The PDK used here is IHP SG13G2 with a modified .lib file: the timing, capacitance and power values were changed, while the .lef, .gds and wire RC files are unchanged. All results below are for the modified .lib, and differ from what the original PDK gives.

[src/rtl/fp_mul_pkg.sv]
// Shared floating-point multiplier types, constants and helpers.
package fp_mul_pkg;

  localparam int unsigned FP_W = 32;

  localparam logic [FP_W-1:0] FP_INF  = 32'h7F80_0000;
  localparam logic [FP_W-1:0] FP_QNAN = 32'h7FC0_0000;

  typedef struct packed {
    logic [FP_W-1:0] a;
    logic [FP_W-1:0] b;
  } fp_operand_t;

  // Ceiling log2, usable in parameter expressions.
  function automatic int unsigned clog2(input int unsigned v);
    int unsigned r;
    r = 0;
    while ((64'd1 << r) < 64'(v)) r++;
    return r;
  endfunction

endpackage

[src/rtl/fp_tag_fifo.sv]
// In-order tag FIFO recording which requester owns each in-flight multiply.
module fp_tag_fifo
  import fp_mul_pkg::*;
#(
  parameter int unsigned DEPTH = 8,
  parameter int unsigned W     = 2
) (
  input  logic         clk,
  input  logic         rst,
  input  logic         push_i,
  input  logic         pop_i,
  input  logic [W-1:0] din_i,
  output logic [W-1:0] dout_o,
  output logic         full_o,
  output logic         empty_o
);

  localparam int unsigned AW = (DEPTH > 1) ? clog2(DEPTH) : 1;
  localparam int unsigned CW = clog2(DEPTH) + 1;

  logic [W-1:0]  mem_q [DEPTH];
  logic [AW-1:0] wr_ptr_q, wr_ptr_d;
  logic [AW-1:0] rd_ptr_q, rd_ptr_d;
  logic [CW-1:0] cnt_q, cnt_d;
  logic          do_push, do_pop;

  assign full_o  = (cnt_q == CW'(DEPTH));
  assign empty_o = (cnt_q == '0);
  assign do_push = push_i && !full_o;
  assign do_pop  = pop_i && !empty_o;
  assign dout_o  = mem_q[rd_ptr_q];

  // Pointers wrap naturally since DEPTH is a power of two.
  always_comb begin
    wr_ptr_d = wr_ptr_q;
    rd_ptr_d = rd_ptr_q;
    cnt_d    = cnt_q;
    if (do_push) wr_ptr_d = wr_ptr_q + AW'(1);
    if (do_pop)  rd_ptr_d = rd_ptr_q + AW'(1);
    case ({do_push, do_pop})
      2'b10:   cnt_d = cnt_q + CW'(1);
      2'b01:   cnt_d = cnt_q - CW'(1);
      default: cnt_d = cnt_q;
    endcase
  end

  always_ff @(posedge clk or negedge rst) begin
    if (!rst) begin
      wr_ptr_q <= '0;
      rd_ptr_q <= '0;
      cnt_q    <= '0;
    end else begin
      wr_ptr_q <= wr_ptr_d;
      rd_ptr_q <= rd_ptr_d;
      cnt_q    <= cnt_d;
    end
  end

  always_ff @(posedge clk) begin
    if (do_push) mem_q[wr_ptr_q] <= din_i;
  end

endmodule

[src/rtl/fp_mul_arbiter.sv]
// Round-robin sharing of one pipelined multiplier among N_REQ requesters.
// Define FP_MUL_ARB_PERF_EN to add perf_issue/perf_ovf/perf_stall counters.
module fp_mul_arbiter
  import fp_mul_pkg::*;
#(
  parameter int unsigned N_REQ   = 4,
  parameter int unsigned MAX_OUT = 8,
  parameter int unsigned ID_W    = 2
) (
  input  logic                  clk,
  input  logic                  rst,
  input  logic [N_REQ-1:0]      req_vld,
  output logic [N_REQ-1:0]      req_rdy,
  input  logic [N_REQ*FP_W-1:0] req_a,
  input  logic [N_REQ*FP_W-1:0] req_b,
  output logic [N_REQ-1:0]      rsp_vld,
  output logic [FP_W-1:0]       rsp_res,
  output logic                  rsp_ovf,
  output logic [ID_W-1:0]       rsp_id,
  output logic [FP_W-1:0]       mul_a,
  output logic [FP_W-1:0]       mul_b,
  output logic                  mul_vld,
  input  logic [FP_W-1:0]       mul_res,
  input  logic                  mul_res_vld,
  input  logic                  mul_ovf,
  output logic                  busy,
  output logic                  err_unexp
`ifdef FP_MUL_ARB_PERF_EN
  ,
  output logic [31:0]           perf_issue,
  output logic [15:0]           perf_ovf,
  output logic [31:0]           perf_stall
`endif
);

  localparam int unsigned CNT_W = clog2(MAX_OUT) + 1;

  fp_operand_t      ops [N_REQ];
  fp_operand_t      mul_op_q;
  logic [CNT_W-1:0] cnt_q, cnt_d;
  logic [ID_W-1:0]  start_q, start_d;
  logic [ID_W-1:0]  scan_idx, win_id, tag;
  logic             issue_ok, accept, pop;
  logic             fifo_full, fifo_empty;
  logic             mul_vld_q, rsp_ovf_q, err_q;
  logic [N_REQ-1:0] rsp_vld_q;
  logic [FP_W-1:0]  rsp_res_q;
  logic [ID_W-1:0]  rsp_id_q;

  for (genvar g = 0; g < N_REQ; g++) begin : g_ops
    assign ops[g] = '{a: req_a[g*FP_W +: FP_W], b: req_b[g*FP_W +: FP_W]};
  end

  // Credits come from the registered count, so a slot freed this cycle is reused next cycle.
  assign issue_ok = rst && (cnt_q < CNT_W'(MAX_OUT)) && !fifo_full;
  assign pop      = mul_res_vld && !fifo_empty;

  // Search starts one past the last winner; start_q resets to requester 0.
  always_comb begin
    req_rdy  = '0;
    win_id   = '0;
    scan_idx = '0;
    accept   = 1'b0;
    for (int unsigned k = 0; k < N_REQ; k++) begin
      scan_idx = ID_W'((32'(start_q) + k) % N_REQ);
      if (!accept && issue_ok && req_vld[scan_idx]) begin
        accept = 1'b1;
        win_id = scan_idx;
      end
    end
    if (accept) req_rdy[win_id] = 1'b1;
  end

  always_comb begin
    start_d = accept ? ID_W'((32'(win_id) + 32'd1) % N_REQ) : start_q;
    case ({accept, pop})
      2'b10:   cnt_d = cnt_q + CNT_W'(1);
      2'b01:   cnt_d = cnt_q - CNT_W'(1);
      default: cnt_d = cnt_q;
    endcase
  end

  always_ff @(posedge clk or negedge rst) begin
    if (!rst) begin
      cnt_q     <= '0;
      start_q   <= '0;
      mul_vld_q <= 1'b0;
      mul_op_q  <= '0;
      rsp_vld_q <= '0;
      rsp_res_q <= '0;
      rsp_ovf_q <= 1'b0;
      rsp_id_q  <= '0;
      err_q     <= 1'b0;
    end else begin
      cnt_q     <= cnt_d;
      start_q   <= start_d;
      mul_vld_q <= accept;
      if (accept) mul_op_q <= ops[win_id];
      rsp_vld_q <= pop ? (N_REQ'(1) << tag) : '0;
      if (pop) begin
        rsp_res_q <= mul_res;
        rsp_ovf_q <= mul_ovf;
        rsp_id_q  <= tag;
      end
      err_q     <= err_q | (mul_res_vld & fifo_empty);
    end
  end

  fp_tag_fifo #(
    .DEPTH (MAX_OUT),
    .W     (ID_W)
  ) u_tag_fifo (
    .clk     (clk),
    .rst     (rst),
    .push_i  (accept),
    .pop_i   (pop),
    .din_i   (win_id),
    .dout_o  (tag),
    .full_o  (fifo_full),
    .empty_o (fifo_empty)
  );

  assign mul_vld   = mul_vld_q;
  assign mul_a     = mul_op_q.a;
  assign mul_b     = mul_op_q.b;
  assign rsp_vld   = rsp_vld_q;
  assign rsp_res   = rsp_res_q;
  assign rsp_ovf   = rsp_ovf_q;
  assign rsp_id    = rsp_id_q;
  assign err_unexp = err_q;
  assign busy      = (cnt_q != '0) || (|rsp_vld_q);

`ifdef FP_MUL_ARB_PERF_EN
  logic [31:0] perf_issue_q, perf_stall_q;
  logic [15:0] perf_ovf_q;

  always_ff @(posedge clk or negedge rst) begin
    if (!rst) begin
      perf_issue_q <= '0;
      perf_ovf_q   <= '0;
      perf_stall_q <= '0;
    end else begin
      perf_issue_q <= perf_issue_q + 32'(accept);
      perf_ovf_q   <= perf_ovf_q + 16'(pop && mul_ovf);
      perf_stall_q <= perf_stall_q + 32'((|req_vld) && !issue_ok);
    end
  end

  assign perf_issue = perf_issue_q;
  assign perf_ovf   = perf_ovf_q;
  assign perf_stall = perf_stall_q;
`endif

endmodule

[config.mk]
export PLATFORM = ihp-sg13g2
export DESIGN_NAME = fp_mul_arbiter
export DESIGN_NICKNAME = d
export VERILOG_FILES = /design/src/rtl/fp_mul_pkg.sv /design/src/rtl/fp_tag_fifo.sv /design/src/rtl/fp_mul_arbiter.sv
export SDC_FILE = /design/constraint.sdc
export NUM_CORES = 1
export LEC_CHECK = 0
export BUFFER_PORTS_ARGS = -buffer_cell sg13g2_buf_4
export CORE_MARGIN = 20
export CORE_UTILIZATION = 35
export DETAILED_ROUTE_END_ITERATION = 12
export LIB_FILES = /design/modified/sg13g2_stdcell_typ_1p20V_25C.lib
export SKIP_CTS_REPAIR_TIMING = 1
export SYNTH_ARGS = -nofsm -noshare
export SYNTH_HDL_FRONTEND = slang
export SYNTH_SLANG_ARGS = --single-unit
[constraint.sdc]
create_clock -name clk -period 1.9 [get_ports clk]
set_clock_uncertainty 0.2 [all_clocks]
set_input_delay 0.095 -clock clk [delete_from_list [all_inputs] [get_ports clk]]
set_output_delay 0.095 -clock clk [all_outputs]
set_load 0.02 [all_outputs]
[ihp-sg13g2_excerpts/config.mk]
# From ihp-sg13g2/config.mk (excerpt)
# The design's config.mk overrides what is set with ?=.
export DONT_USE_CELLS += \
sg13g2_lgcp_1 \
sg13g2_sighold \
sg13g2_slgcp_1 \
sg13g2_dfrbp_2
export IO_PLACER_V ?= Metal2
export IO_PLACER_H ?= Metal3
export MIN_ROUTING_LAYER    ?= Metal2
export MAX_ROUTING_LAYER    ?= Metal5
[ihp-sg13g2_excerpts/tech.lef]
# From ihp-sg13g2/lef/sg13g2_tech.lef (excerpt)
LAYER Metal2
  TYPE ROUTING ;
  DIRECTION VERTICAL ;
  PITCH 0.48 ;
  WIDTH 0.20 ;
END Metal2
LAYER Metal3
  TYPE ROUTING ;
  DIRECTION HORIZONTAL ;
  PITCH 0.42 ;
  WIDTH 0.20 ;
END Metal3
LAYER Metal4
  TYPE ROUTING ;
  DIRECTION VERTICAL ;
  PITCH 0.48 ;
  WIDTH 0.20 ;
END Metal4
LAYER Metal5
  TYPE ROUTING ;
  DIRECTION HORIZONTAL ;
  PITCH 0.42 ;
  WIDTH 0.20 ;
END Metal5
# From ihp-sg13g2/lef/sg13g2_stdcell.lef (excerpt)
SITE CoreSite
  CLASS CORE ;
  SIZE 0.48 BY 3.78 ;
END CoreSite
[ihp-sg13g2_excerpts/setRC.tcl]
# From ihp-sg13g2/setRC.tcl (excerpt)
# Resistance in kohm and capacitance in pF, per um of wire. Final timing uses extracted values instead.
set_layer_rc -layer Metal2 -resistance 2.53519E-03 -capacitance 1.69121E-04
set_layer_rc -layer Metal3 -resistance 1.54329E-03 -capacitance 1.82832E-04
set_layer_rc -layer Metal4 -resistance 6.31424E-04 -capacitance 1.66454E-04
set_layer_rc -layer Metal5 -resistance 6.84051E-04 -capacitance 8.57431E-05
set_wire_rc -signal -resistance 2.07259E-03 -capacitance 1.73072E-04
set_wire_rc -clock -resistance 2.48603E-03 -capacitance 1.44812E-04
[ihp-sg13g2_excerpts/modified/cells.lib]
/* Modified .lib (not the original IHP SG13G2 values) */
/* An excerpt, not the whole library; the values are the modified ones that the flow read. It holds,
   for a selection of cell families, the type with the most total area after synthesis (run 1). It
   also covers part of the worst setup path after synthesis (run 1). Some of that path's arcs have
   their delay table, with only the index points near the path's slews and loads. Where several
   tables fit an arc's edges, the slowest sets its delay; tables that set no delay on this path are
   left out. Further tables are examples, with their first few index points only. Other cells,
   attributes and tables are omitted. */
/* /design/modified/sg13g2_stdcell_typ_1p20V_25C.lib (modified) */
library (sg13g2_stdcell_typ_1p20V_25C) {
  delay_model : table_lookup;
  capacitive_load_unit (1,pf);
  leakage_power_unit : "1pW";
  time_unit : "1ns";
  voltage_unit : "1V";
  input_threshold_pct_fall : 50;
  input_threshold_pct_rise : 50;
  nom_voltage : 1.2;
  output_threshold_pct_fall : 50;
  output_threshold_pct_rise : 50;
  slew_lower_threshold_pct_fall : 20;
  slew_lower_threshold_pct_rise : 20;
  slew_upper_threshold_pct_fall : 80;
  slew_upper_threshold_pct_rise : 80;
  power_lut_template (POWER_7x7ds1) {
    variable_1 : input_transition_time;
    variable_2 : total_output_net_capacitance;
  }
  lu_table_template (TIMING_DELAY_7x7ds1) {
    variable_1 : input_net_transition;
    variable_2 : total_output_net_capacitance;
  }
  power_lut_template (passive_POWER_7x1ds1) {
    variable_1 : input_transition_time;
  }
  cell (sg13g2_a21o_1) {
    area : 12.7008;
    pin (X) {
      direction : "output";
      function : "((A1*A2)+B1)";
      timing () {
        related_pin : "A2";
        timing_sense : positive_unate;
        timing_type : combinational;
        when : "!B1";
        cell_fall (TIMING_DELAY_7x7ds1) {
          index_1 ("0.0186, 0.0966");
          index_2 ("0.001, 0.0234, 0.039");
          values ( \
            "0.083459, 0.136977, 0.167007", \
            "0.109397, 0.163462, 0.19344" \
          );
        }
      }
    }
    pin (A1) {
      direction : "input";
      capacitance : 0.00206536;
    }
    pin (A2) {
      direction : "input";
      capacitance : 0.00213358;
    }
    pin (B1) {
      direction : "input";
      capacitance : 0.00200004;
    }
  }
  cell (sg13g2_a221oi_1) {
    area : 14.5152;
    cell_leakage_power : 369.383;
    pin (Y) {
      direction : "output";
      function : "!((A1*A2)+(B1*B2)+C1)";
    }
    pin (A1) {
      direction : "input";
      capacitance : 0.00225458;
    }
    pin (A2) {
      direction : "input";
      capacitance : 0.00228188;
    }
    pin (B1) {
      direction : "input";
      capacitance : 0.00222264;
    }
    pin (B2) {
      direction : "input";
      capacitance : 0.00229565;
    }
    pin (C1) {
      direction : "input";
      capacitance : 0.00217048;
    }
  }
  cell (sg13g2_and2_1) {
    area : 9.072;
    cell_leakage_power : 247.698;
    pin (X) {
      direction : "output";
      function : "(A*B)";
      timing () {
        related_pin : "A";
        timing_sense : positive_unate;
        timing_type : combinational;
        cell_rise (TIMING_DELAY_7x7ds1) {
          index_1 ("0.0186, 0.0966");
          index_2 ("0.001, 0.0234");
          values ( \
            "0.0616567, 0.125626", \
            "0.0915931, 0.156468" \
          );
        }
      }
    }
    pin (A) {
      direction : "input";
      capacitance : 0.00190692;
    }
    pin (B) {
      direction : "input";
      capacitance : 0.00190209;
    }
  }
  cell (sg13g2_buf_8) {
    area : 23.5872;
    cell_leakage_power : 1433.87;
    pin (X) {
      direction : "output";
      function : "A";
      timing () {
        related_pin : "A";
        timing_sense : positive_unate;
        timing_type : combinational;
        cell_rise (TIMING_DELAY_7x7ds1) {
          index_1 ("0.0186, 0.0966, 0.174, 0.3294");
          index_2 ("0.001, 0.1872, 0.312");
          values ( \
            "0.0703967, 0.162176, 0.217448", \
            "0.118035, 0.211296, 0.26638", \
            "0.149028, 0.244763, 0.299729", \
            "0.193843, 0.295202, 0.349723" \
          );
        }
      }
    }
    pin (A) {
      direction : "input";
      capacitance : 0.00676697;
    }
  }
  cell (sg13g2_dfrbpq_1) {
    area : 48.9888;
    cell_leakage_power : 1225.24;
    pin (Q) {
      direction : "output";
      function : "IQ";
      timing () {
        related_pin : "CLK";
        timing_sense : non_unate;
        timing_type : rising_edge;
        cell_fall (TIMING_DELAY_7x7ds1) {
          index_1 ("0.0186, 0.0966");
          index_2 ("0.001, 0.0234");
          values ( \
            "0.163542, 0.221665", \
            "0.203408, 0.261664" \
          );
        }
      }
    }
    pin (CLK) {
      direction : "input";
      capacitance : 0.00202187;
      internal_power () {
        rise_power (passive_POWER_7x1ds1) {
          index_1 ("0.0186, 0.0966");
          values ( \
            "0.00574434, 0.00554346" \
          );
        }
      }
    }
    pin (D) {
      direction : "input";
      capacitance : 0.00103632;
    }
    pin (RESET_B) {
      direction : "input";
      capacitance : 0.00371326;
    }
    ff (IQ,IQN) {
      clear : "RESET_B'";
      clocked_on : "CLK";
      next_state : "D";
    }
  }
  cell (sg13g2_inv_1) {
    area : 5.4432;
    cell_leakage_power : 176.409;
    pin (Y) {
      direction : "output";
      function : "!(A)";
      timing () {
        related_pin : "A";
        timing_sense : negative_unate;
        timing_type : combinational;
        cell_rise (TIMING_DELAY_7x7ds1) {
          index_1 ("0.0186, 0.0966");
          index_2 ("0.001, 0.0234");
          values ( \
            "0.0318753, 0.13159", \
            "0.0617418, 0.197437" \
          );
        }
      }
    }
    pin (A) {
      direction : "input";
      capacitance : 0.00206456;
    }
  }
  cell (sg13g2_mux2_1) {
    area : 18.144;
    cell_leakage_power : 364.582;
    pin (X) {
      direction : "output";
      function : "(!S*A0)+(S*A1)";
      timing () {
        related_pin : "A0";
        timing_sense : positive_unate;
        timing_type : combinational;
        cell_rise (TIMING_DELAY_7x7ds1) {
          index_1 ("0.0186, 0.0966, 0.174");
          index_2 ("0.001, 0.0234");
          values ( \
            "0.0738744, 0.139909", \
            "0.107082, 0.173428", \
            "0.12968, 0.196861" \
          );
        }
      }
      internal_power () {
        related_pin : "S";
        rise_power (POWER_7x7ds1) {
          index_1 ("0.0186, 0.0966");
          index_2 ("0.001, 0.0234, 0.039");
          values ( \
            "0.00453838, 0.00472868, 0.00474243", \
            "0.00449272, 0.00467336, 0.00470256" \
          );
        }
      }
    }
    pin (A0) {
      direction : "input";
      capacitance : 0.00230786;
    }
    pin (A1) {
      direction : "input";
      capacitance : 0.00239423;
    }
    pin (S) {
      direction : "input";
      capacitance : 0.00419176;
    }
  }
  cell (sg13g2_nand2b_1) {
    area : 9.072;
    cell_leakage_power : 239.229;
    pin (Y) {
      direction : "output";
      function : "!(!A_N*B)";
    }
    pin (A_N) {
      direction : "input";
      capacitance : 0.00206281;
    }
    pin (B) {
      direction : "input";
      capacitance : 0.00278334;
    }
  }
  cell (sg13g2_nand3b_1) {
    area : 12.7008;
    pin (Y) {
      direction : "output";
      function : "!(!A_N*B*C)";
      timing () {
        related_pin : "A_N";
        timing_sense : positive_unate;
        timing_type : combinational;
        cell_rise (TIMING_DELAY_7x7ds1) {
          index_1 ("0.0186, 0.0966");
          index_2 ("0.001, 0.0234, 0.039");
          values ( \
            "0.0543588, 0.118305, 0.161204", \
            "0.0874635, 0.152036, 0.195079" \
          );
        }
      }
    }
    pin (A_N) {
      direction : "input";
      capacitance : 0.00204476;
    }
    pin (B) {
      direction : "input";
      capacitance : 0.00273524;
    }
    pin (C) {
      direction : "input";
      capacitance : 0.00275065;
    }
  }
  cell (sg13g2_nor2_1) {
    area : 7.2576;
    cell_leakage_power : 160.872;
    pin (Y) {
      direction : "output";
      function : "!(A+B)";
    }
    pin (A) {
      direction : "input";
      capacitance : 0.0022197;
    }
    pin (B) {
      direction : "input";
      capacitance : 0.00213091;
    }
  }
  cell (sg13g2_nor2b_1) {
    area : 9.072;
    pin (Y) {
      direction : "output";
      function : "!(A+!B_N)";
      timing () {
        related_pin : "B_N";
        timing_sense : positive_unate;
        timing_type : combinational;
        cell_fall (TIMING_DELAY_7x7ds1) {
          index_1 ("0.0186, 0.0966, 0.174");
          index_2 ("0.001, 0.0234");
          values ( \
            "0.0536251, 0.102756", \
            "0.0840147, 0.13422", \
            "0.102879, 0.153977" \
          );
        }
      }
    }
    pin (A) {
      direction : "input";
      capacitance : 0.00213414;
    }
    pin (B_N) {
      direction : "input";
      capacitance : 0.00165413;
    }
  }
  cell (sg13g2_o21ai_1) {
    area : 9.072;
    cell_leakage_power : 212.755;
    pin (Y) {
      direction : "output";
      function : "!((A1+A2)*B1)";
      timing () {
        related_pin : "A2";
        timing_sense : negative_unate;
        timing_type : combinational;
        cell_fall (TIMING_DELAY_7x7ds1) {
          index_1 ("0.0186, 0.0966, 0.174");
          index_2 ("0.001, 0.0234");
          values ( \
            "0.0353902, 0.120306", \
            "0.056309, 0.151867", \
            "0.0677442, 0.177887" \
          );
        }
      }
      internal_power () {
        related_pin : "B1";
        rise_power (POWER_7x7ds1) {
          index_1 ("0.0186, 0.0966");
          index_2 ("0.001, 0.0234, 0.039");
          values ( \
            "0.000880331, 0.00114729, 0.00114333", \
            "0.000800608, 0.0010246, 0.00104486" \
          );
        }
      }
    }
    pin (A1) {
      direction : "input";
      capacitance : 0.00310183;
    }
    pin (A2) {
      direction : "input";
      capacitance : 0.00307335;
    }
    pin (B1) {
      direction : "input";
      capacitance : 0.00295286;
    }
  }
  cell (sg13g2_or2_1) {
    area : 9.072;
    cell_leakage_power : 173.491;
    pin (X) {
      direction : "output";
      function : "(A+B)";
      timing () {
        related_pin : "A";
        timing_sense : positive_unate;
        timing_type : combinational;
        cell_rise (TIMING_DELAY_7x7ds1) {
          index_1 ("0.0186, 0.0966");
          index_2 ("0.001, 0.0234, 0.039");
          values ( \
            "0.0462207, 0.10032, 0.135935", \
            "0.0766949, 0.131223, 0.166881" \
          );
        }
      }
    }
    pin (A) {
      direction : "input";
      capacitance : 0.00212313;
    }
    pin (B) {
      direction : "input";
      capacitance : 0.00197552;
    }
  }
  cell (sg13g2_tiehi) {
    area : 7.2576;
    cell_leakage_power : 83.0345;
    pin (L_HI) {
      direction : "output";
      function : "1";
    }
  }
  cell (sg13g2_xnor2_1) {
    area : 14.5152;
    cell_leakage_power : 483.022;
    pin (Y) {
      direction : "output";
      function : "!(A^B)";
      timing () {
        related_pin : "A";
        timing_sense : non_unate;
        timing_type : combinational;
        cell_rise (TIMING_DELAY_7x7ds1) {
          index_1 ("0.0186, 0.0966");
          index_2 ("0.001, 0.0234");
          values ( \
            "0.0543961, 0.186415", \
            "0.0819378, 0.218583" \
          );
        }
      }
    }
    pin (A) {
      direction : "input";
      capacitance : 0.00607153;
    }
    pin (B) {
      direction : "input";
      capacitance : 0.00549537;
    }
  }
}
# results with the modified .lib
Use of the excerpt's cells after synthesis (run 1)
instances and area
  cell type         number  area (µm²)
  dfrbpq_1          137     6711.5
  mux2_1            88      1596.7
  o21ai_1           116     1052.4
  a221oi_1          45      653.2
  nand2b_1          48      435.5
  or2_1             46      417.3
  inv_1             70      381.0
  buf_8             16      377.4
  xnor2_1           9       130.6
  nor2_1            16      116.1
  and2_1            8       72.6
  a21o_1            3       38.1
  nor2b_1           4       36.3
  nand3b_1          2       25.4
  tiehi             1       7.3
  other types (17)  118     1249.3
  total             727     13300.5

Cell delays on the worst setup path before layout (run 1)
OpenSTA, ideal clock, no wires.

start of the path
  path type = register to register
  launch clock arrival = 0.0000 ns

arc by arc
  cell type  arc       edge in and out  input transition (ns)  fanout  output load (pF)  cell delay (ns)
  dfrbpq_1   CLK -> Q  rise -> fall     0.0000                 1       0.0066            0.1687
  buf_8      A -> X    fall -> fall     0.0326                 6       0.0139            0.0936
  nor2b_1    B_N -> Y  fall -> fall     0.0269                 2       0.0050            0.0657
  a21o_1     A2 -> X   fall -> fall     0.0272                 1       0.0022            0.0893
  a221oi_1   B1 -> Y   fall -> rise     0.0211                 2       0.0088            0.1381
  buf_8      A -> X    rise -> rise     0.1480                 10      0.0250            0.1508
  nand3b_1   A_N -> Y  rise -> rise     0.0402                 1       0.0069            0.0804
  buf_8      A -> X    rise -> rise     0.0514                 9       0.0438            0.1116
  buf_8      A -> X    rise -> rise     0.0458                 10      0.0324            0.1026
  o21ai_1    A2 -> Y   rise -> fall     0.0387                 1       0.0021            0.0451
  a221oi_1   C1 -> Y   fall -> rise     0.0281                 1       0.0010            0.0535

at the end point
  arrival time = 1.0994 ns
  data required time = 1.5594 ns
  setup slack = 0.4600 ns

# results with the modified .lib
==> flow_summary_export.csv, run 1 <==
group,metric,value,unit
outcome,status,"complete, but fails checks",
outcome,violations,"negative hold slack, max-fanout violations",
sta,rsz0062_at_grt,"true",
clock_network,htreeDepth,5,
setup_path,end_kind,"flop",
setup_path,path_max_fanout,8,
yosys,synth_ff_type,"dfrbpq_1",
yosys,ys_warn_count,1,
floorplanning,fp.dieH,235,um
clock_network,clk_path_buf_depth,3,
setup_path,rrSetupSlack,7,ps
routing,drt-pass1-iter-count,4,
grt,grt_pass1_vias,7742,
setup_path,critical_path.cell_chain,"nor2b_1 -> o21ai_1 -> nand4_1 -> nand3b_1 -> buf_1 -> buf_2 -> buf_1 -> o21ai_1 -> a221oi_1",
setup_path,cp_slowest_stage_delay,270,ps
yosys,synthMostInstantiatedCell,"dfrbpq_1",
yosys,ys_seq_area_share,50.5,%
floorplanning,io_pins,406,
placement,dpl.hpwl,34200,um
sta,period_needed,1890,ps
sta,fin_ws,7.06,ps
finish,layout-drive-gt1-share,32.5,%
grt,antenna_found_initial,0,
routing,dr.first_iter.drc_count,637,
sta,holdWs,-283,ps
placement,gp_congestion,0.633,
power,totalPowerFinal,9.30,mW
sta,finalCritPeriodShare,99.6,%
finish,areaGrowthSynthToFinish,89.3,%
clock_network,cts_tree,"done",
setup_path,crit_cells,9,
setup_path,path_delay_family,"buffers and inverters",
floorplanning,taps,0,
routing,route.detailed.drc,0,
placement,placed_area,19300,um2
floorplanning,core,36700,um2
setup_path,crit_buf_inv,3,
power,p_leak,1790,nW
clock_network,clock_latency,440,ps
setup_path,path_class,"flop to flop",
sta,fanout_violations,1,
setup_path,crit_required,1980,ps
power,irDropWorstVdd,0.00550,V
setup_path,rr_startpoint,"start_q[1]$_DFFE_PN0P_",
grt,grt_max_degree,17,
placement,portBuffers,405,
floorplanning,placementRows,50,
sta,tightest_slew,277,ps
setup_path,worstPathArrival,1970,ps
yosys,avgSynthCellArea,18.3,um2
placement,placedCellCount,1189,
finish,fin_nets,1796,
routing,post_drt_wl_per_cell,34.1,um
yosys,synth.area.top_cells,"dfrbpq_1 50%, mux2_1 12%, o21ai_1 7.9%",
routing,finalWirelength,51400,um
finish,final_util,68.5,%
routing,postRouteAntennaNets,0,
flow_run,cap_violations,0,
floorplanning,start_util,36.2,%
setup_path,cp-endpoint,"mul_a[0]$_DFFE_PN0P_",
routing,viasPerCell,5.78,
floorplanning,dieArea,55200,um2
clock_network,numCtsBuffers,49,
grt,grt_pass1_wl,58600,um
routing,via_count,8714,
sta,relSlewSlack,88.9,%
sta,fmaxAchievable,528,MHz
floorplanning,die_x,235,um
grt,gr-total-overflow,0,
grt,grt.total_usage,9.56,%
sta,fin_tns_setup,0,ps
clock_network,root_buffer,"buf_8",
sta,setup-violations-final,0,
placement,dp_slack,109,ps
sta,hold_viol,46,
finish,n_antenna_cell,0,
clock_network,path_clk_slew,30,ps
yosys,synth_common_cells,"137 x dfrbpq_1, 116 x o21ai_1, 88 x mux2_1",
setup_path,worstReg2RegEnd,"mul_a[0]$_DFFE_PN0P_",
yosys,yosys.cell_types.count,32,
yosys,syn_inst,727,
setup_path,cp_slowest_cell,"buf_1",
setup_path,worstRegToRegCells,9,
power,p_per_area,369,nW/um2
finish,finalNonFillerCells,1507,
yosys,yosys_register_bits,137,
yosys,yosys.area.top_type,"dfrbpq_1",
setup_path,critPathLaunchType,"flop",
sta,drv_slew,0,
clock_network,clock_sinks,137,
yosys,synth_top_area_share,50.5,%
finish,stdcell_area,25200,um2
setup_path,crit_start,"start_q[1]$_DFFE_PN0P_",
yosys,netlist_area,13300,um2
hold_path,hold_class,"primary input to flop",
-- tightest hold or removal path, cell delays in order --
cell and delay [ps]:
buf_4 70, nand2b_1 70, o21ai_1 40, a221oi_1 40
-- registers in the layout, summed over array words and instances, names as in the netlist, 3 cells and up --
| signal | cells |
|---|---|
| u_tag_fifo.rd_ptr_q | 3 |
| mul_b | 32 |
| cnt_q | 4 |
| u_tag_fifo.wr_ptr_q | 3 |
| u_tag_fifo.mem_q | 16 |
| mul_a | 32 |
| rsp_vld | 4 |
| rsp_res | 32 |
| u_tag_fifo.cnt_q | 4 |
-- where the power goes --
group          internal, mW  switching (mW)  total (mW)
sequential             2.87           0.473        3.34
clock                  1.34           0.892        2.23
combinational          1.49            2.24        3.72
-- area by class of cell --
| type | instances | area (um2) |
|---|---|---|
| flip-flops and latches | 137 | 6720 |
| clock buffers | 58 | 1590 |
| fillers | 1531 | 11600 |
| repair buffers | 771 | 11000 |
| tie cells | 16 | 116 |
| inverters | 71 | 403 |
| multi-input cells | 454 | 5400 |
-- logic make-up after synthesis --
family / count (synthesis) / share of synthesized area (%)
compound gates: 194 / 15.5
xor+xnor: 12 / 1.31
buf+inv: 135 / 8.98
flops: 137 / 50.5
mux: 92 / 13.2
other cells: 1 / 0.0546
simple gates: 156 / 10.5
-- routing by layer --
layer | track usage [%] | routed length (um) | up-vias
Metal5 | 0 | 0 | -
Metal4 | 0.0795 | 2530 | 0
Metal3 | 17.3 | 23200 | 322
Metal2 | 21.3 | 25700 | 4192
Metal1 | - | - | 4200
-- worst min-delay path by stage --
stage / from / end / cells after the start
2_1_floorplan: rst / cnt_q[0]$_DFFE_PN0P_ / 0
3_3_place_gp: err_unexp$_DFF_PN0_ / err_unexp$_DFF_PN0_ / 1
3_5_place_dp: err_unexp$_DFF_PN0_ / err_unexp$_DFF_PN0_ / 1
4_1_cts: mul_res[26] / rsp_res[26]$_DFFE_PN0P_ / 2
5_1_grt: req_a[104] / mul_a[8]$_DFFE_PN0P_ / 4
6_report: req_a[104] / mul_a[8]$_DFFE_PN0P_ / 4
-- layout by cell type, fill, tap and decap left out, types with 2 or more instances in the layout --
master and instances:
nand2_1 11, buf_2 20, a21oi_1 6, dfrbpq_2 3, mux2_1 88, mux4_1 4, a21o_1 3, tiehi 16
nor4_1 2, buf_16 17, nand3_1 8, dlygate4sd3_1 252, inv_1 68, xor2_1 3, nand3b_1 2, buf_1 97
xnor2_1 9, o21ai_1 116, and2_1 7, dfrbpq_1 134, nand2b_1 47, buf_4 405, inv_2 2, or2_1 46
nor3_1 6, nor2_1 16, nand4_1 2, buf_8 38, a221oi_1 45, a22oi_1 23, nor2b_1 4
(Power assumes the default switching activity.)
==> run 2: changes to the inputs <==
--- a/config.mk
+++ b/config.mk
@@ -5,6 +5,7 @@
 export SDC_FILE = /design/constraint.sdc
 export NUM_CORES = 1
 export LEC_CHECK = 0
+export ABC_AREA = 1
 export BUFFER_PORTS_ARGS = -buffer_cell sg13g2_buf_4
 export CORE_MARGIN = 20
 export CORE_UTILIZATION = 35
# results with the modified .lib
==> flow_summary_export.csv, run 2 <==
group,metric,value,unit
setup_path,path_delay_family,"buffers and inverters",
outcome,violations,"max-fanout violations, negative setup slack",
finish,areaGrowthSynthToFinish,87.1,%
setup_path,critPathLaunchType,"flop",
sta,fmaxAchievable,457,MHz
routing,viasPerCell,5.64,
setup_path,cp_slowest_stage_delay,240,ps
setup_path,crit_required,1600,ps
flow_run,cap_violations,0,
grt,antenna_found_initial,0,
yosys,syn_inst,881,
floorplanning,fp.dieH,249,um
placement,portBuffers,405,
sta,setup-violations-final,69,
setup_path,worstRegToRegCells,15,
finish,final_util,67.3,%
clock_network,cts_tree,"done",
power,p_per_area,454,nW/um2
routing,drt-pass1-iter-count,5,
grt,gr-total-overflow,0,
finish,fin_nets,2077,
yosys,avgSynthCellArea,17.4,um2
setup_path,path_max_fanout,6,
clock_network,path_clk_slew,30,ps
finish,mostFrequentLayoutCells,"406 x buf_4, 290 x dlygate4sd3_1, 136 x dfrbpq_1",
placement,dpl.hpwl,38000,um
floorplanning,die_x,249,um
sta,tightest_slew,271,ps
yosys,synthMostInstantiatedCell,"dfrbpq_1",
yosys,yosys.area.top_type,"dfrbpq_1",
setup_path,rr_startpoint,"start_q[0]$_DFFE_PN0P_",
clock_network,root_buffer,"buf_8",
setup_path,path_class,"flop to primary output",
clock_network,numCtsBuffers,49,
clock_network,clock_latency,440,ps
sta,rsz0062_at_grt,"true",
hold_path,hold_class,"primary input to asynchronous set/reset pin",
finish,n_antenna_cell,0,
sta,drv_slew,0,
setup_path,critical_path.cell_chain,"buf_8 -> xor2_1 -> nand2_2 -> nand2_2 -> nor3_2 -> and2_1 -> nor3_2 -> buf_1 -> nand2_2 -> inv_4 -> buf_8 -> buf_16",
power,irDropWorstVdd,0.0106,V
finish,final_common_cell,"buf_4",
yosys,yosys_register_bits,137,
setup_path,end_kind,"primary output",
sta,fin_ws,-286,ps
floorplanning,taps,0,
floorplanning,start_util,36.0,%
routing,via_count,10100,
yosys,yosys.cell_types.count,34,
clock_network,clk_path_buf_depth,3,
sta,fanout_violations,1,
grt,grt_pass1_wl,64800,um
sta,hold_viol,0,
yosys,ys_warn_count,1,
setup_path,rrSetupSlack,-230,ps
outcome,status,"complete, but fails checks",
clock_network,htreeDepth,5,
clock_network,clock_sinks,137,
sta,period_needed,2190,ps
grt,grt_max_degree,17,
yosys,synth.area.top_cells,"dfrbpq_1 44%, nor4_2 5.8%, nor2b_1 5.3%",
routing,route.detailed.drc,0,
routing,dr.first_iter.drc_count,743,
finish,stdcell_area,28700,um2
yosys,netlist_area,15300,um2
yosys,synth_ff_type,"dfrbpq_1",
grt,grt.total_usage,9.40,%
yosys,ys_seq_area_share,43.7,%
power,totalPowerFinal,13.0,mW
setup_path,cp_slowest_cell,"dfrbpq_2",
setup_path,worstReg2RegEnd,"mul_a[27]$_DFFE_PN0P_",
setup_path,crit_buf_inv,5,
finish,layout-drive-gt1-share,41.1,%
yosys,synth_top_area_share,43.7,%
placement,placed_area,21500,um2
setup_path,cpMostUsedCell,"nand2_2",
routing,finalWirelength,58200,um
floorplanning,dieArea,62200,um2
yosys,synth_common_cells,"137 x dfrbpq_1, 106 x nor2_1, 89 x nor2b_1",
floorplanning,placementRows,54,
setup_path,worstPathArrival,1890,ps
routing,post_drt_wl_per_cell,32.5,um
routing,postRouteAntennaNets,0,
floorplanning,core,42600,um2
sta,relSlewSlack,89.2,%
grt,grt_pass1_vias,8750,
floorplanning,io_pins,406,
placement,gp_congestion,0.650,
sta,finalCritPeriodShare,115,%
power,p_leak,2130,nW
## run 2: cell count changes after synthesis, sizes merged, moves of 18 or more
cell    before  now
or2         46    0
a22oi       23   41
nand2       11   44
nor4         3   47
nor2        16  118
mux2        88   33
and2         8   66
nor2b        4  139
nand2b      48    4
a21oi        7   92
a221oi      45    3
o21ai      116   23
inv         71   36
## run 2: layout make-up
cell class,instances,area [um2]
clock buffer,58,1590
timing repair buffer,893,12700
inverter,36,283
multi-input combinational,648,7300
tie,16,116
sequential,137,6710
fill,1813,13900
## run 2: how the worst max path moves through the flow
stage                      startpoint               endpoint  slack [ps]  cells after the start
6_report       start_q[0]$_DFFE_PN0P_             req_rdy[1]        -290                     12
5_1_grt        start_q[0]$_DFFE_PN0P_             req_rdy[1]        -420                     12
4_1_cts        start_q[0]$_DFFE_PN0P_             req_rdy[1]        -530                     12
3_5_place_dp   start_q[0]$_DFFE_PN0P_   mul_b[6]$_DFFE_PN0P_        -190                     14
3_3_place_gp   start_q[0]$_DFFE_PN0P_   mul_b[6]$_DFFE_PN0P_        -150                     14
2_1_floorplan  start_q[0]$_DFFE_PN0P_  mul_a[16]$_DFFE_PN0P_         150                     16
## run 2: worst register-to-register path: stages (launching register included)
cell	delay [ps]
dfrbpq_2	240
buf_8	120
xor2_1	170
nand2_2	90
nand2_2	40
nor3_2	30
and2_1	70
nor3_2	180
buf_1	160
nand2_2	90
buf_1	170
buf_2	140
buf_1	130
nor2b_1	100
nor4_2	60
a21oi_2	40
## run 2: cells by family (layout without fill, tap and decap cells)
| logic type | count (synthesis) | count (layout) | share of synthesized area [%] |
|---|---|---|---|
| and+or+nand+nor | 442 | 442 | 29.7 |
| AOI/OAI and AO/OA | 159 | 159 | 11.8 |
| DFF | 137 | 137 | 43.7 |
| buffers and inverters | 95 | 987 | 9.40 |
| muxes | 33 | 33 | 3.90 |
| xor gates and xnor gates | 14 | 14 | 1.32 |
| other | 1 | 16 | 0.0473 |
## run 2: per-stage QoR
step | instances | worst slack (ps) | TNS [ps] | hold slack, ps
after floorplan | 896 | 154 | 0 | -2.17
after global placement | 1415 | -153 | -6390 | 79.2
after detailed placement | 1415 | -190 | -7820 | 82.6
after CTS | 1473 | -535 | -11060 | -380
after global routing | 1788 | -420 | -20300 | 33.9
final | 1788 | -286 | -11060 | 28.3
## run 2: power breakdown
group	total (mW)	internal, mW	switching, mW
logic	7.44	2.73	4.72
registers	3.36	2.93	0.429
clock network	2.23	1.34	0.891
total	13.0	7.00	6.04
## run 2: metal layers
metal	vias to the layer above	global-route usage (%)	wire, um
Metal1	4873	-	-
Metal5	-	0	70
Metal3	434	16.6	24700
Metal4	6	0	3600
Metal2	4767	21.5	29900
==> run 3: changes to the inputs <==
--- a/config.mk
+++ b/config.mk
@@ -7,7 +7,8 @@
 export LEC_CHECK = 0
 export ABC_AREA = 1
 export BUFFER_PORTS_ARGS = -buffer_cell sg13g2_buf_4
-export CORE_MARGIN = 20
+export CORE_ASPECT_RATIO = 0.9
+export CORE_MARGIN = 22
 export CORE_UTILIZATION = 35
 export DETAILED_ROUTE_END_ITERATION = 12
 export LIB_FILES = /design/modified/sg13g2_stdcell_typ_1p20V_25C.lib
# results with the modified .lib
==> flow_summary_export.csv, run 3 (same netlist as run 2, synthesis figures left out) <==
group,metric,value,unit
floorplanning,die_x,265,um
setup_path,worstPathArrival,2280,ps
routing,dr.first_iter.drc_count,882,
floorplanning,placementRows,52,
setup_path,crit_start,"start_q[0]$_DFFE_PN0P_",
grt,grt_max_degree,17,
finish,fin_nets,2081,
outcome,violations,"max-fanout violations, negative setup slack",
grt,grt_pass1_wl,65900,um
grt,antenna_found_initial,0,
clock_network,numCtsBuffers,49,
sta,rsz0062_at_grt,"true",
flow_run,cap_violations,0,
setup_path,crit_cells,16,
sta,fmaxAchievable,461,MHz
setup_path,rrSetupSlack,-270,ps
setup_path,cp-endpoint,"mul_a[17]$_DFFE_PN0P_",
routing,post_drt_wl_per_cell,33.2,um
clock_network,htreeDepth,5,
sta,fin_tns_setup,-11370,ps
setup_path,critical_path.cell_chain,"buf_1 -> nor2_1 -> a21oi_1 -> nand2_2 -> nand2_2 -> nor3_2 -> and2_1 -> nor3_2 -> inv_8 -> nand2_2 -> buf_2 -> buf_2 -> buf_1 -> nor2b_1 -> nor4_2 -> a21oi_2",
floorplanning,start_util,35.4,%
finish,n_antenna_cell,0,
finish,fill_cells,1866,
routing,postRouteAntennaNets,0,
clock_network,clock_sinks,137,
setup_path,path_class,"flop to flop",
sta,fanout_violations,1,
floorplanning,io_pins,406,
power,power.internal,7.19,mW
routing,drt-pass1-iter-count,5,
power,sw_frac_of_total,46.0,%
power,p_sw,6.13,mW
finish,areaGrowthSynthToFinish,87.5,%
finish,layout-drive-gt1-share,41.2,%
finish,seqCellArea,6720,um2
placement,dp_slack,-204,ps
sta,setup-violations-final,68,
placement,dpl.hpwl,39100,um
sta,relSlewSlack,89.3,%
placement,portBuffers,405,
sta,hold_viol,0,
setup_path,path_delay_family,"simple AND/OR/NAND/NOR gates",
sta,drv_slew,0,
setup_path,end_kind,"flop",
routing,viasPerCell,5.67,
setup_path,critPathLaunchType,"flop",
clock_network,root_buffer,"buf_8",
clock_network,path_clk_slew,30,ps
routing,finalWirelength,59400,um
sta,fin_ws,-271,ps
finish,final_common_cell,"buf_4",
outcome,status,"complete, but fails checks",
setup_path,path_max_fanout,8,
setup_path,crit_buf_inv,5,
placement,gp_congestion,0.642,
setup_path,cp_slowest_cell,"dfrbpq_2",
setup_path,rr_startpoint,"start_q[0]$_DFFE_PN0P_",
setup_path,cpMostUsedCell,"nand2_2",
power,irDropWorstVdd,0.0162,V
setup_path,cp_slowest_stage_delay,250,ps
floorplanning,dieArea,64200,um2
power,p_comb_share,58.0,%
clock_network,clock_latency,440,ps
hold_path,hold_class,"primary input to asynchronous set/reset pin",
power,p_per_area,463,nW/um2
floorplanning,taps,0,
grt,grt.total_usage,9.26,%
routing,route.detailed.drc,0,
setup_path,crit_required,2010,ps
clock_network,clk_path_buf_depth,3,
clock_network,cts_tree,"done",
power,seq_power_share,25.2,%
floorplanning,core,43300,um2
sta,finalCritPeriodShare,114,%
setup_path,worstRegToRegCells,16,
grt,gr-total-overflow,0,
grt,grt_pass1_vias,8830,
power,p_leak,2190,nW
floorplanning,fp.dieH,243,um
power,pwr-share-clk,16.8,%
finish,mostFrequentLayoutCells,"406 x buf_4, 291 x dlygate4sd3_1, 135 x dfrbpq_1",
sta,period_needed,2170,ps
sta,tightest_slew,268,ps
finish,multiInputGateArea,7250,um2
routing,via_count,10200,
setup_path,worstReg2RegEnd,"mul_a[17]$_DFFE_PN0P_",
[run 3: cell types whose count changed in the layout (fill, tap and decap cells not counted), moves of 4 or more]
| cell | change |
|---|---|
| buf_2 | +17 |
| a21oi_1 | -4 |
| nor2b_2 | -15 |
| buf_8 | -7 |
| buf_1 | -11 |
| buf_16 | +4 |
| a21oi_2 | +4 |
| nor2b_1 | +15 |
[run 3: tightest hold or removal path, stage by stage]
cell and delay [ps]:
buf_4 80, buf_1 140, buf_1 220
[run 3: final cells by class]
type | count | share of cell area, %
Clock buffer | 58 | 5.51
Tie cell | 16 | 0.404
Timing Repair Buffer | 897 | 44.5
Multi-Input combinational cell | 648 | 25.2
Sequential cell | 137 | 23.3
Inverter | 36 | 0.990
[run 3: how the worst min path moves through the flow]
stage                                             endpoint  cells after the start  slack, ps
after global placement    u_tag_fifo.mem_q[2][0]$_DFFE_PP_                      2         80
after CTS                              err_unexp$_DFF_PN0_                      3       -380
after floorplan                       cnt_q[0]$_DFFE_PN0P_                      0         -2
after global routing               rsp_res[31]$_DFFE_PN0P_                      3         30
after detailed placement  u_tag_fifo.mem_q[3][1]$_DFFE_PP_                      2         80
final                              rsp_res[31]$_DFFE_PN0P_                      3         50
[run 3: per-stage QoR]
| step | utilization [%] | hold WS (ps) | power (mW) | area (um2) | cells |
|---|---|---|---|---|---|
| 2_1_floorplan | - | -2.17 | 7.45 | 15500 | 896 |
| 3_3_place_gp | 49.8 | 80.9 | 9.63 | 21500 | 1421 |
| 3_5_place_dp | 49.8 | 84.0 | 9.74 | 21500 | 1421 |
| 4_1_cts | 53.4 | -380 | 12.0 | 23100 | 1479 |
| 5_1_grt | 66.4 | 25.6 | 14.4 | 28800 | 1792 |
| 6_report | 66.4 | 49.9 | 13.3 | 28800 | 1792 |
[run 3: per-layer routing]
layer	share of wire [%]	wire length [um]	GRT usage, %	up-vias
Metal1	-	-	-	4876
Metal2	50	30000	21.1	4762
Metal3	42	25000	16.4	511
Metal4	7.4	4420	0	8
Metal5	0.12	72	0	-
[run 3: power by group through the flow]
stage | clock network, mW | registers, mW | logic [mW]
2_1_floorplan | 0 | 3.72 | 3.72
3_3_place_gp | 0 | 3.33 | 6.31
3_5_place_dp | 0 | 3.35 | 6.39
4_1_cts | 2.28 | 3.35 | 6.41
5_1_grt | 2.43 | 3.44 | 8.49
6_report | 2.24 | 3.35 | 7.72
